`src/rtl/uart_rx.sv`:
```
// uart_rx: 8N1 UART receiver with a valid/ready byte output.
//   The rx line is synchronised through two flops, the start bit is confirmed at
//   mid-bit, and data bits are then sampled one bit period apart, LSB first.
// Ports:
//   clk         system clock
//   reset       asynchronous active-low reset
//   rx_i        serial input, idle high, asynchronous to clk
//   data_o      received byte, valid while valid_o=1
//   valid_o     byte available; cleared when valid_o && ready_i at a posedge
//   ready_i     consumer ready
//   frame_err_o one-cycle pulse when the stop bit is sampled low
//   overrun_o   one-cycle pulse when a byte completes while the previous is unconsumed
//   busy_o      high whenever the receiver is not idle
module uart_rx #(
    parameter int unsigned CLKS_PER_BIT = 174,
    parameter int unsigned DATA_BITS    = 8
) (
    input  logic                 clk,
    input  logic                 reset,
    input  logic                 rx_i,
    output logic [DATA_BITS-1:0] data_o,
    output logic                 valid_o,
    input  logic                 ready_i,
    output logic                 frame_err_o,
    output logic                 overrun_o,
    output logic                 busy_o
);

    localparam int unsigned CW = $clog2(CLKS_PER_BIT);
    localparam int unsigned IW = (DATA_BITS > 1) ? $clog2(DATA_BITS) : 1;

    localparam logic [CW-1:0] CNT_HALF = CW'(CLKS_PER_BIT / 2 - 1);
    localparam logic [CW-1:0] CNT_FULL = CW'(CLKS_PER_BIT - 1);
    localparam logic [IW-1:0] IDX_LAST = IW'(DATA_BITS - 1);

    localparam logic [2:0] S_IDLE  = 3'd0;
    localparam logic [2:0] S_START = 3'd1;
    localparam logic [2:0] S_DATA  = 3'd2;
    localparam logic [2:0] S_STOP  = 3'd3;
    localparam logic [2:0] S_BREAK = 3'd4;

    logic                 rx_meta;
    logic                 rx_s;
    logic [2:0]           state,   state_n;
    logic [CW-1:0]        cnt,     cnt_n;
    logic [IW-1:0]        bit_idx, bit_idx_n;
    logic [DATA_BITS-1:0] shreg,   shreg_n;
    logic                 byte_done_c;
    logic                 frame_err_c;

    // Two-flop synchroniser; resets to the idle (high) line level.
    always_ff @(posedge clk or negedge reset) begin
        if (!reset) begin
            rx_meta <= 1'b1;
            rx_s    <= 1'b1;
        end else begin
            rx_meta <= rx_i;
            rx_s    <= rx_meta;
        end
    end

    // FSM and datapath state register.
    always_ff @(posedge clk or negedge reset) begin
        if (!reset) begin
            state   <= S_IDLE;
            cnt     <= '0;
            bit_idx <= '0;
            shreg   <= '0;
        end else begin
            state   <= state_n;
            cnt     <= cnt_n;
            bit_idx <= bit_idx_n;
            shreg   <= shreg_n;
        end
    end

    // Next-state, bit timing and deserialisation.
    always_comb begin
        state_n     = state;
        cnt_n       = cnt;
        bit_idx_n   = bit_idx;
        shreg_n     = shreg;
        byte_done_c = 1'b0;
        frame_err_c = 1'b0;
        case (state)
            S_IDLE: begin
                if (!rx_s) begin
                    state_n = S_START;
                    cnt_n   = '0;
                end
            end
            S_START: begin
                if (cnt == CNT_HALF) begin
                    cnt_n     = '0;
                    bit_idx_n = '0;
                    // A line back high at mid-start is a glitch, not a frame.
                    state_n   = rx_s ? S_IDLE : S_DATA;
                end else begin
                    cnt_n = cnt + CW'(1);
                end
            end
            S_DATA: begin
                if (cnt == CNT_FULL) begin
                    cnt_n   = '0;
                    shreg_n = {rx_s, shreg[DATA_BITS-1:1]};
                    if (bit_idx == IDX_LAST) begin
                        state_n = S_STOP;
                    end else begin
                        bit_idx_n = bit_idx + IW'(1);
                    end
                end else begin
                    cnt_n = cnt + CW'(1);
                end
            end
            S_STOP: begin
                if (cnt == CNT_FULL) begin
                    cnt_n = '0;
                    if (rx_s) begin
                        byte_done_c = 1'b1;
                        state_n     = S_IDLE;
                    end else begin
                        frame_err_c = 1'b1;
                        state_n     = S_BREAK;
                    end
                end else begin
                    cnt_n = cnt + CW'(1);
                end
            end
            S_BREAK: begin
                // Wait out a held-low line so it is not seen as repeated starts.
                if (rx_s) begin
                    state_n = S_IDLE;
                end
            end
            default: begin
                state_n = S_IDLE;
                cnt_n   = '0;
            end
        endcase
    end

    // Registered outputs: handshake, overrun and error pulses.
    always_ff @(posedge clk or negedge reset) begin
        if (!reset) begin
            data_o      <= '0;
            valid_o     <= 1'b0;
            frame_err_o <= 1'b0;
            overrun_o   <= 1'b0;
            busy_o      <= 1'b0;
        end else begin
            frame_err_o <= frame_err_c;
            overrun_o   <= 1'b0;
            busy_o      <= (state_n != S_IDLE);
            if (valid_o && ready_i) begin
                valid_o <= 1'b0;
            end
            if (byte_done_c) begin
                // Accept the new byte if the slot is empty or being drained this edge.
                if (!valid_o || ready_i) begin
                    data_o  <= shreg;
                    valid_o <= 1'b1;
                end else begin
                    overrun_o <= 1'b1;
                end
            end
        end
    end

endmodule

```
`config.mk`:
```
export PLATFORM = asap7
export DESIGN_NAME = uart_rx
export DESIGN_NICKNAME = d
export VERILOG_FILES = /design/src/rtl/uart_rx.sv
export SDC_FILE = /design/constraint.sdc
export NUM_CORES = 1
export LEC_CHECK = 0
export BUFFER_PORTS_ARGS = -buffer_cell BUFx2_ASAP7_75t_R
export CAP_MARGIN = 5
export CORE_MARGIN = 1.2
export CORE_UTILIZATION = 45
export CORNER = BC
export CTS_CLUSTER_SIZE = 40
export DETAILED_ROUTE_END_ITERATION = 10
export PLACE_DENSITY = 0.62
export SYNTH_ARGS = -nofsm -noshare
export SYNTH_HDL_FRONTEND = slang
export SYNTH_SLANG_ARGS = --single-unit
```
`constraint.sdc`:
```
# times in ps, capacitances in fF
create_clock -name clk -period 220 [get_ports clk]
set_clock_uncertainty 20 [all_clocks]
set_input_delay 11 -clock clk [delete_from_list [all_inputs] [get_ports clk]]
set_output_delay 11 -clock clk [all_outputs]
set_load 1 [all_outputs]
```
After elaboration in Yosys (flattened, before gate mapping):

Index checks and enable logic that the tools add are counted.

* shifts and indexed selects: 0
* $lt $le $gt $ge: 0
* bitwise gates (word level): 1
* multiply operators: 0
* add/sub/neg operators: 2
* div/mod/pow operators: 0
* reduce and logical (&&, ||, !) cells: 11
* eq/ne operators: 11
* mux-type cells: 28

Operator list (count)
* $pmux 8 s4: 1
* $mux 3: 10
* $mux 8: 3
* $pmux 3 s5: 1
* $mux 1: 11
* $add 8x1->8 const B: 1
* $eq 8x7->1 const B: 1
* $eq 8x8->1 const B: 1
* $ne 2x2->1 const B: 4
* $eq 3x2->1 const B: 2
* $eq 3x3->1 const B: 2
* $pmux 3 s2: 1
* $reduce_and 2->1: 3
* $reduce_and 4->1: 1
* $add 3x1->3 const B: 1
* $eq 3x1->1 const B: 1
* $logic_not 3->1: 1
* $reduce_bool 3->1: 1
* $mux 2: 1
* $reduce_bool 2->1: 1
* $reduce_or 2->1: 1
* $logic_and 1x1->1: 1
* $logic_not 1->1: 1
* $logic_or 1x1->1: 1
* $not 1->1: 1

* register bits: 36
* input bits: 4
* logic and storage cells: 64
* memories: 0
* bits in read-only memories: 0
* latch bits: 0
* memory bits (writable): 0

Logic depth before layout (Yosys ltp):

Gate-level depths: netlist (run 1).

* depth after elaboration: 5
* depth in mapped cells: 7

Worst setup path after synthesis (run 1):

No wires, ideal clock.

* path type: flip-flop to flip-flop
* start point: reg cnt[4]
* end point: reg shreg[6]
* data required time: 184.9 ps
* library setup time: 15.1 ps
* slack: 11.8 ps
* clock period less this slack: 208.2 ps
* stages on the path, launching flop included: 7
* arrival: 173.1 ps
* cell sequence: DFFASRHQNx1 -> INVx2 -> OR4x2 -> OR3x1 -> BUFx3 -> AND2x2 -> AOI21x1

* longest elaborated chain between the ends: 2

Ends and longest elaborated chain
* from (decl): line 45 `logic [CW-1:0] cnt, cnt_n;`
* from (signal assigned): line 71 `cnt <= cnt_n;`
* $eq 8x8->1: line 103 `if (cnt == CNT_FULL) begin`
* $reduce_and 2->1 (no line)
* to (signal assigned): line 73 `shreg <= shreg_n;`
* to (decl): line 47 `logic [DATA_BITS-1:0] shreg, shreg_n;`

Every way passes these cells.
A chain may end at the register's enable or synchronous reset.

Worst setup path after layout (run 1):

* start point: reg cnt[4]
* end point: reg cnt[2]

* longest elaborated chain between the ends: 3
* elaborated cells between the ends (all ways): 5
* those cells by class: 2 x eq/ne; 3 x mux

Ends and longest elaborated chain
* $eq 8x7->1 or $eq 8x8->1 (tied branches): line 93, 103, 116
* $mux 8 (on tied branches): line 93, 103, 116
* $pmux 8 s4 *: line 85 `case (state)`

Mark *: on every way between the ends. The rest lies on a longest branch, timed or not.

==> flow_summary_export.csv, run 1 <==
group,metric,value,unit
logic_synthesis,synth_comb_area_leader,"simple AND/OR/NAND/NOR gates",
pwr,p_total,0.376,mW
layout,antenna_cells,0,
logic_synthesis,synth_cell_types,30,
routing,routed_via_density,5.67,
routing,ant_nets,0,
grt,grt_pass1_wl,727,µm
grt,first_global_vias,1636,
worst_setup_path,worstPathMaxFanout,7,
logic_synthesis,netlist_instances,169,
logic_synthesis,synth_top_area_share,53.4,%
worst_setup_path,end_kind,"flop",
floorplan,initial_core_util,47.1,%
placement,place_congestion,0.519,
pwr,intPower,0.279,mW
logic_synthesis,synthTopCellsByArea,"DFFASRHQNx1, AOI21x1, AND2x2",
layout,area_delta_synth_final,27.9,%
pwr,clkPwrFrac,51.9,%
logic_synthesis,synth-seq-cells,36,
sta,max_freq,4.73,GHz
logic_synthesis,ys_async_sr_fraction,100,%
pwr,power_switching_share,25.7,%
pwr,p_leak,18.2,nW
grt,overflow,0,
routing,drc_errors,0,
sta,hold_violations,0,
pwr,p_switching,0.0966,mW
sta,tightest_slew,61.0,ps
logic_synthesis,syn_area,25.6,µm²
logic_synthesis,syn_avg_cell_area,0.151,µm²
clocking,cts_tree,"built",
worst_setup_path,crit_path_max_incr_delay,50,ps
logic_synthesis,synth_compound_area_share,15.5,%
sta,slew_viol_final,0,
pwr,vdd_ir_drop_max,0.00299,V
clocking,cts_buffers,5,
layout,final_nets,253,
pwr,p_per_area,11500,nW/µm²
routing,wl_per_cell,1.39,µm
logic_synthesis,synth_xor_area_share,1.88,%
worst_setup_path,critical_path_buf_inv_count,1,
sta,rsz0062_at_grt,"false",
routing,drt_iter0_markers,41,
sta,tns,0,ps
logic_synthesis,synth_fa_ha_area_share,0,%
logic_synthesis,synthFlopType,"DFFASRHQNx1",
routing,first_pass_iters,3,
logic_synthesis,yosys.area.top_type,"DFFASRHQNx1",
floorplan,boundaryPins,16,
logic_synthesis,seq_area_frac_synth,53.4,%
worst_setup_path,critPathSlowestCell,"DFFASRHQNx1",
clocking,cts.sinks,36,
layout,drive_above_1_share,36.8,%
placement,hpwl,311,µm
floorplan,core_area,54.3,µm²
floorplan,die_y,9.94,µm
worst_setup_path,critical-path-top-delay-family,"simple AND/OR/NAND/NOR gates",
job,cap_violations,0,
clocking,clkTransAtPathRegs,24,ps
grt,grt_use_total,5.65,%
pwr,power_frac_comb,4.8,%
floorplan,die_w,9.94,µm
routing,via_count,1724,
sta,finalSetupViolCount,0,
layout,mostFrequentLayoutCells,"DFFASRHQNx1, TIEHIx1, BUFx2",
logic_synthesis,yosysWarnings,1,
clocking,clk_latency,38,ps
sta,fin_crit,211,ps
floorplan,die_area,98.8,µm²
worst_setup_path,worstPathArrival,229,ps
grt,grt_max_degree,27,
status,status,"complete, no violations",
layout,nFillCells,294,
worst_setup_path,required,238,ps
placement,portBuffers,15,
pwr,pwr-share-seq,43.3,%
worst_setup_path,start_kind,"flop",
sta,min_period_over_period,96.1,%
sta,relSlewSlack,80.9,%
clocking,cts-root-buf,"BUFx2",
worst_setup_path,path_cells,"BUFx3, OR4x1, OA211x2, OR3x1, AND2x2",
routing,drt-total-wl,422,µm
worst_setup_path,worstSetupPathType,"flop to flop",
clocking,clockBufferDepth,2,
logic_synthesis,synth-simple-area-share,22.3,%
floorplan,num_rows,27,
clocking,cts_max_level,2,
worst_hold_path,hold_class,"primary input to flop",
==> repair_timing <==
item,4_1_cts,5_1_grt
setup buffers,0,4
endpoints found under the setup margin,0,10
gates resized for setup,0,1
endpoints found under the hold margin,39,0
hold buffers,13,0
==> kinds of logic (layout without fill, tap and decap cells) <==
family	after synthesis	after routing
AOI/OAI and AO/OA	34	34
xor gates and xnor gates	3	3
and+or+nand+nor	62	62
buffers and inverters	33	79
DFF	36	36
other	1	36
==> power by group through the flow <==
stage	Sequential (mW)	Combinational (mW)	Clock (mW)
floorplan	0.168	0.00663	0
global placement	0.168	0.0131	0
detailed placement	0.168	0.0134	0
CTS	0.163	0.0180	0.197
global route	0.163	0.0197	0.205
finish	0.163	0.0182	0.195
==> stage by stage <==
stage	hold WS (ps)	util (%)	std cells	area [µm²]	worst slack, ps
finish	7.61	60.2	304	32.7	8.54
global route	7.88	60.2	304	32.7	2.52
CTS	6.99	59.5	300	32.3	0.513
detailed placement	-7.85	55.9	279	30.4	4.34
global placement	-7.85	55.9	279	30.4	7.03
floorplan	-34.8	-	204	27.1	11.8
==> worst register-to-register path: cells and delay by family, from the launching register on <==
kind	cells	stage delay [ps]
buffers and inverters	1	21
AOI/OAI and AO/OA	1	28
and+or+nand+nor	3	94
DFF	1	50
==> registers in the layout, indices dropped and copies added (netlist names) <==
signal / flops
rx_s: 1
cnt: 8
rx_meta: 1
busy_o: 1
bit_idx: 3
frame_err_o: 1
overrun_o: 1
state: 3
shreg: 8
valid_o: 1
data_o: 8
==> area by class of cell <==
cell class / count / area (µm²) / area share [%]
clock buffers: 8 / 1.01 / 3.08
tie cells: 36 / 1.57 / 4.81
repair buffers: 44 / 3.56 / 10.9
flip-flops and latches: 36 / 13.6 / 41.7
inverters: 27 / 1.20 / 3.66
multi-input cells: 99 / 10.1 / 31.0
well taps: 54 / 1.57 / 4.81
==> worst paths after layout <==
path                            slack (ps)  cells past startpoint         end  startpoint
worst max-delay path                     9                      5      cnt[2]      cnt[4]
worst min-delay path                     8                      6     valid_o     ready_i
worst max register to register           9                      5      cnt[2]      cnt[4]
worst min register to register          12                      1        rx_s     rx_meta
max in group asynchronous              116                      7      cnt[6]       reset
min in group asynchronous                8                      6  bit_idx[1]       reset
==> routing by layer <==
layer | wire [µm] | up-vias | GRT usage [%] | share of wire [%]
M2 | 177 | 967 | 12.3 | 42
M1 | - | 679 | - | -
M3 | 213 | 68 | 12.1 | 50
M7 | 0 | - | 0 | 0
M5 | 7 | 0 | 1.24 | 1.7
M4 | 23 | 10 | 1.81 | 5.5
M6 | 0 | 0 | 0 | 0
==> Yosys cell counts (all sizes together), types with 2 or more instances <==
cell type / n
AND4: 2
BUF: 6
DFFASRHQN: 36
AO21: 4
XNOR2: 2
OR4: 7
NOR2: 4
OA21: 4
INV: 27
OA211: 3
AND2: 20
NAND2: 8
OR2: 3
OR3: 10
OAI21: 3
AND3: 6
AOI21: 16
Power figures use the tool's default switching activity.
==> run 2, diff against run 1 <==
BUFFER_PORTS_ARGS = unset   (was -buffer_cell BUFx2_ASAP7_75t_R)
DONT_BUFFER_PORTS = 1   (was unset)
PLACE_DENSITY = 0.59   (was 0.62)
==> run 2 against run 1 <==
Against the previous run:
- cell count decreased by 4.3%
- first-iteration DRC count decreased by 56%
- non-clock buffer count decreased by 13
- critical path type unchanged
- cell area decreased by 3.4%
- count of clock-buffer cells in the layout unchanged
- total power decreased by 0.33%
- core utilization decreased by 2.1 points
- global-route usage decreased by 0.058 points
- setup slack got worse by 2.6 ps
- largest power group unchanged
==> flow_summary_export.csv, run 2 (synthesis results as in run 1) <==
group,metric,value,unit
floorplan,die_y,9.94,µm
sta,fin_crit,214,ps
clocking,clk_latency,38,ps
layout,fin_area,31.6,µm²
placement,portBuffers,0,
worst_setup_path,worstPathMaxFanout,8,
placement,post-place-ws,8.19,ps
pwr,p_leak,16.6,nW
sta,fin_ws,5.94,ps
pwr,power_frac_comb,4.9,%
floorplan,initial_core_util,47.1,%
sta,holdWs,9.03,ps
layout,fin_cells,291,
floorplan,boundaryPins,16,
layout,mostFrequentLayoutCells,"DFFASRHQNx1, TIEHIx1, INVx1",
worst_setup_path,end_kind,"flop",
floorplan,num_rows,27,
sta,relSlewSlack,64.7,%
routing,drc_errors,0,
floorplan,core_area,54.3,µm²
routing,drt-total-wl,417,µm
sta,finalSetupViolCount,0,
layout,largestRegisters,"cnt: 8 flops, data_o: 8 flops, shreg: 8 flops",
clocking,cts.sinks,36,
grt,grt_pass1_wl,713,µm
grt,grt_max_degree,36,
status,status,"complete, no violations",
sta,max_freq,4.67,GHz
clocking,cts-root-buf,"BUFx2",
worst_setup_path,worstPathArrival,218,ps
routing,wl_per_cell,1.43,µm
placement,hpwl,305,µm
pwr,intPower,0.280,mW
clocking,cts_tree,"built",
layout,area_delta_synth_final,23.5,%
pwr,p_switching,0.0953,mW
clocking,cts_buffers,5,
floorplan,die_area,98.8,µm²
sta,tns,0,ps
routing,first_pass_iters,3,
job,cap_violations,0,
worst_setup_path,start_kind,"flop",
routing,drt_iter0_markers,18,
grt,grt_use_total,5.60,%
grt,overflow,0,
clocking,clockBufferDepth,2,
grt,first_global_vias,1568,
clocking,clkTransAtPathRegs,25,ps
pwr,power_switching_share,25.4,%
layout,final_nets,240,
layout,antenna_cells,0,
layout,drive_above_1_share,33.3,%
routing,ant_nets,0,
pwr,clkPwrFrac,51.7,%
sta,rsz0062_at_grt,"false",
worst_setup_path,required,224,ps
worst_hold_path,hold_class,"primary input to flop",
sta,hold_violations,0,
clocking,postCtsSetupBuffers,0,
placement,dp.cells,264,
worst_setup_path,worstSetupPathType,"flop to flop",
placement,place_area,29.2,µm²
pwr,pwr-share-seq,43.4,%
routing,via_count,1657,
pwr,p_per_area,11900,nW/µm²
layout,nFillCells,289,
placement,place_congestion,0.555,
sta,tightest_slew,113,ps
sta,min_period_over_period,97.3,%
clocking,cts_max_level,2,
floorplan,die_w,9.94,µm
sta,slew_viol_final,0,
routing,routed_via_density,5.69,
pwr,vdd_ir_drop_max,0.00315,V
## run 2: changes by cell type in the layout (fill, tap and decap cells not counted), sizes merged
| cell | delta |
|---|---|
| BUF | -13 |
## run 2: repair_timing
action,in CTS,in global routing
hold buffers,19,0
setup endpoints to repair,0,6
hold endpoints to repair,39,0
resized for setup,0,1
## run 2: final cells by class
cell class / count / area [µm²] / share of cell area (%)
clock buffer: 8 / 1.01 / 3.19
multi-input combinational: 99 / 10.1 / 32.1
sequential: 36 / 13.6 / 43.2
inverter: 27 / 1.20 / 3.79
timing repair buffer: 31 / 2.43 / 7.71
tie: 36 / 1.57 / 4.99
tap: 54 / 1.57 / 4.99
## run 2: final timing paths
path                          start          to  slack [ps]  cells after the start
max                        state[0]  bit_idx[1]           6                      6
min                            rx_i     rx_meta           9                      6
max reg2reg                state[0]  bit_idx[1]           6                      6
min reg2reg                 rx_meta        rx_s          12                      1
min in group asynchronous     reset     rx_meta          11                      7
max in group asynchronous     reset        rx_s          93                      7
## run 2: layer usage
layer	wire length (µm)	part of all wire, %	GRT usage, %	vias to the layer above
M5	9	2.2	1.50	0
M2	166	40	12.2	944
M7	0	0	0	-
M6	0	0	0	0
M4	21	5.0	1.81	11
M3	219	53	11.7	49
M1	-	-	-	653
## run 2: per-stage QoR
stage,total power [mW],utilization (%)
after floorplan,0.175,-
after global placement,0.175,53.7
after detailed placement,0.175,53.7
after CTS,0.378,58.1
after global routing,0.386,58.1
final,0.375,58.1
## run 2: power groups by stage
stage	logic [mW]	registers (mW)	clock network, mW
floorplan	0.00663	0.168	0
global placement	0.00676	0.168	0
detailed placement	0.00678	0.168	0
CTS	0.0183	0.163	0.197
global route	0.0199	0.163	0.203
finish	0.0184	0.163	0.194
## run 2: critical path, stage by stage (launching register included)
cell and delay [ps]:
DFFASRHQNx1 63, INVx1 14, OR3x1 26, OR3x1 27
BUFx3 19, OAI21x1 9, OA211x2 21
==> run 3, diff against run 2 <==
clock period = 210 ps   (was 220 ps; I/O delays follow)
==> run 3 against run 2 <==
Against the previous run:
- total power is 5.1% higher
- cell area rose by 1.5%
- non-clock buffer count up 5
- critical path depth fell by 1
- global-route usage increased by 0.36 points
- core utilization is 0.89 points higher
==> flow_summary_export.csv, run 3 (synthesis results as in run 1) <==
group,metric,value,unit
sta,min_period_over_period,99.8,%
routing,drt-total-wl,442,µm
pwr,vdd_ir_drop_max,0.00376,V
placement,place_congestion,0.533,
pwr,p_total,0.394,mW
worst_hold_path,hold_class,"primary input to asynchronous set/reset pin",
clocking,cts_tree,"built",
pwr,p_switching,0.102,mW
clocking,cts-root-buf,"BUFx2",
worst_setup_path,required,216,ps
sta,rsz0062_at_grt,"true",
clocking,clk_latency,39,ps
pwr,p_per_area,12300,nW/µm²
layout,mostFrequentLayoutCells,"DFFASRHQNx1, TIEHIx1, INVx1",
layout,antenna_cells,0,
worst_setup_path,crit_path_max_incr_delay,52,ps
sta,fin_crit,210,ps
layout,final_nets,245,
grt,grt_pass1_wl,760,µm
worst_setup_path,worstPathMaxFanout,8,
grt,grt_use_total,5.95,%
clocking,clockBufferDepth,2,
placement,portBuffers,0,
sta,tightest_slew,112,ps
sta,finalSetupViolCount,0,
sta,tns,0,ps
routing,routed_via_density,5.65,
grt,first_global_vias,1646,
layout,multiInputGateArea,10.2,µm²
clocking,cts_buffers,5,
pwr,pwr-share-seq,43.3,%
floorplan,core_area,54.3,µm²
layout,fin_area,32.1,µm²
layout,seqCellArea,13.6,µm²
routing,via_count,1672,
worst_setup_path,critical-path-top-delay-family,"simple AND/OR/NAND/NOR gates",
floorplan,die_w,9.94,µm
worst_setup_path,r2r_slack,0.5,ps
layout,drive_above_1_share,35.5,%
routing,drc_errors,0,
worst_setup_path,worstPathArrival,215,ps
job,cap_violations,0,
routing,first_pass_iters,4,
worst_setup_path,critical_path_buf_inv_count,1,
status,status,"complete, no violations",
routing,ant_nets,0,
clocking,cts.sinks,36,
worst_setup_path,start_kind,"flop",
routing,wl_per_cell,1.49,µm
layout,largestRegisters,"cnt: 8 flops, data_o: 8 flops, shreg: 8 flops",
layout,area_delta_synth_final,25.4,%
floorplan,num_rows,27,
sta,slew_viol_final,0,
placement,hpwl,320,µm
worst_setup_path,path_cells,"INVx1, OR4x2, OR5x2, AND2x2, AOI21x1",
pwr,power_frac_comb,4.8,%
layout,fin_cells,296,
worst_setup_path,end_kind,"flop",
worst_setup_path,rr_worst_depth,5,
pwr,intPower,0.293,mW
worst_setup_path,critPathSlowestCell,"DFFASRHQNx1",
floorplan,die_area,98.8,µm²
sta,hold_violations,0,
clocking,clkTransAtPathRegs,24,ps
grt,grt_max_degree,35,
sta,fin_ws,0.475,ps
clocking,cts_max_level,2,
pwr,p_leak,17.4,nW
worst_setup_path,rr_startpoint,"cnt[1]",
placement,place_area,29.5,µm²
routing,drt_iter0_markers,19,
floorplan,die_y,9.94,µm
pwr,clkPwrFrac,51.9,%
pwr,power_switching_share,25.8,%
placement,dp.cells,268,
floorplan,initial_core_util,47.1,%
grt,overflow,0,
floorplan,boundaryPins,16,
worst_setup_path,r2r-end,"data_o[5]",
layout,nFillCells,291,
sta,relSlewSlack,65.0,%
sta,max_freq,4.77,GHz
worst_setup_path,worstSetupPathType,"flop to flop",
placement,post-place-ws,-1.20,ps
==> run 3: changes by cell type in the layout (fill, tap and decap cells not counted) <==
cell | before | now
OR3x2 | 1 | 3
BUFx3 | 12 | 18
BUFx2 | 24 | 23
OR3x1 | 9 | 7
==> run 3: power by group through the flow <==
stage / Sequential (mW) / Combinational, mW / Clock (mW)
floorplan: 0.176 / 0.00694 / 0
global placement: 0.176 / 0.00708 / 0
detailed placement: 0.176 / 0.00707 / 0
CTS: 0.171 / 0.0188 / 0.206
global route: 0.171 / 0.0206 / 0.213
finish: 0.171 / 0.0189 / 0.205
==> run 3: worst reg2reg max path, stage delays in order, from the launching register on <==
cell,delay [ps]
DFFASRHQNx1,52
INVx1,9
OR4x2,35
OR5x2,50
AND2x2,22
AOI21x1,9
==> run 3: final cells by class <==
class / instances / share of cell area (%)
flip-flops and latches: 36 / 42.6
multi-input cells: 99 / 31.7
repair buffers: 36 / 9.00
well taps: 54 / 4.91
tie cells: 36 / 4.91
inverters: 27 / 3.73
clock buffers: 8 / 3.14
==> run 3: how the worst max path moves through the flow <==
stage            from        end  slack (ps)  depth (start not counted)
2_1_floorplan  cnt[4]   shreg[6]           2                          6
3_3_place_gp   cnt[1]  data_o[1]           1                          5
3_5_place_dp   cnt[1]  data_o[1]          -1                          5
4_1_cts        cnt[1]  data_o[5]        -0.3                          5
5_1_grt        cnt[1]  data_o[5]          -4                          5
6_report       cnt[1]  data_o[5]         0.5                          5
==> run 3: stage by stage <==
step           hold slack (ps)  utilization (%)
2_1_floorplan            -35.3                -
3_3_place_gp             -25.5             54.3
3_5_place_dp             -25.5             54.3
4_1_cts                   1.18             58.6
5_1_grt                   1.60             59.0
6_report                  1.15             59.0
==> run 3: what timing repair did <==
| item | 4_1_cts | 5_1_grt |
|---|---|---|
| gates cloned | 0 | 0 |
| pin swaps | 2 | 1 |
| resized for setup | 1 | 2 |
| setup buffers | 0 | 2 |
| endpoints found under the hold margin | 39 | 0 |
| endpoints found under the setup margin | 8 | 21 |
| hold buffers | 18 | 0 |
==> run 3: routing by layer <==
metal / wire length [µm] / vias to the layer above / GRT usage [%] / share of wire, %
M7: 0 / - / 0 / 0
M6: 0 / 0 / 0 / 0
M5: 9 / 0 / 1.62 / 2.0
M4: 25 / 14 / 1.89 / 5.7
M3: 236 / 67 / 12.4 / 53
M2: 170 / 928 / 13.0 / 38
M1: - / 663 / - / -
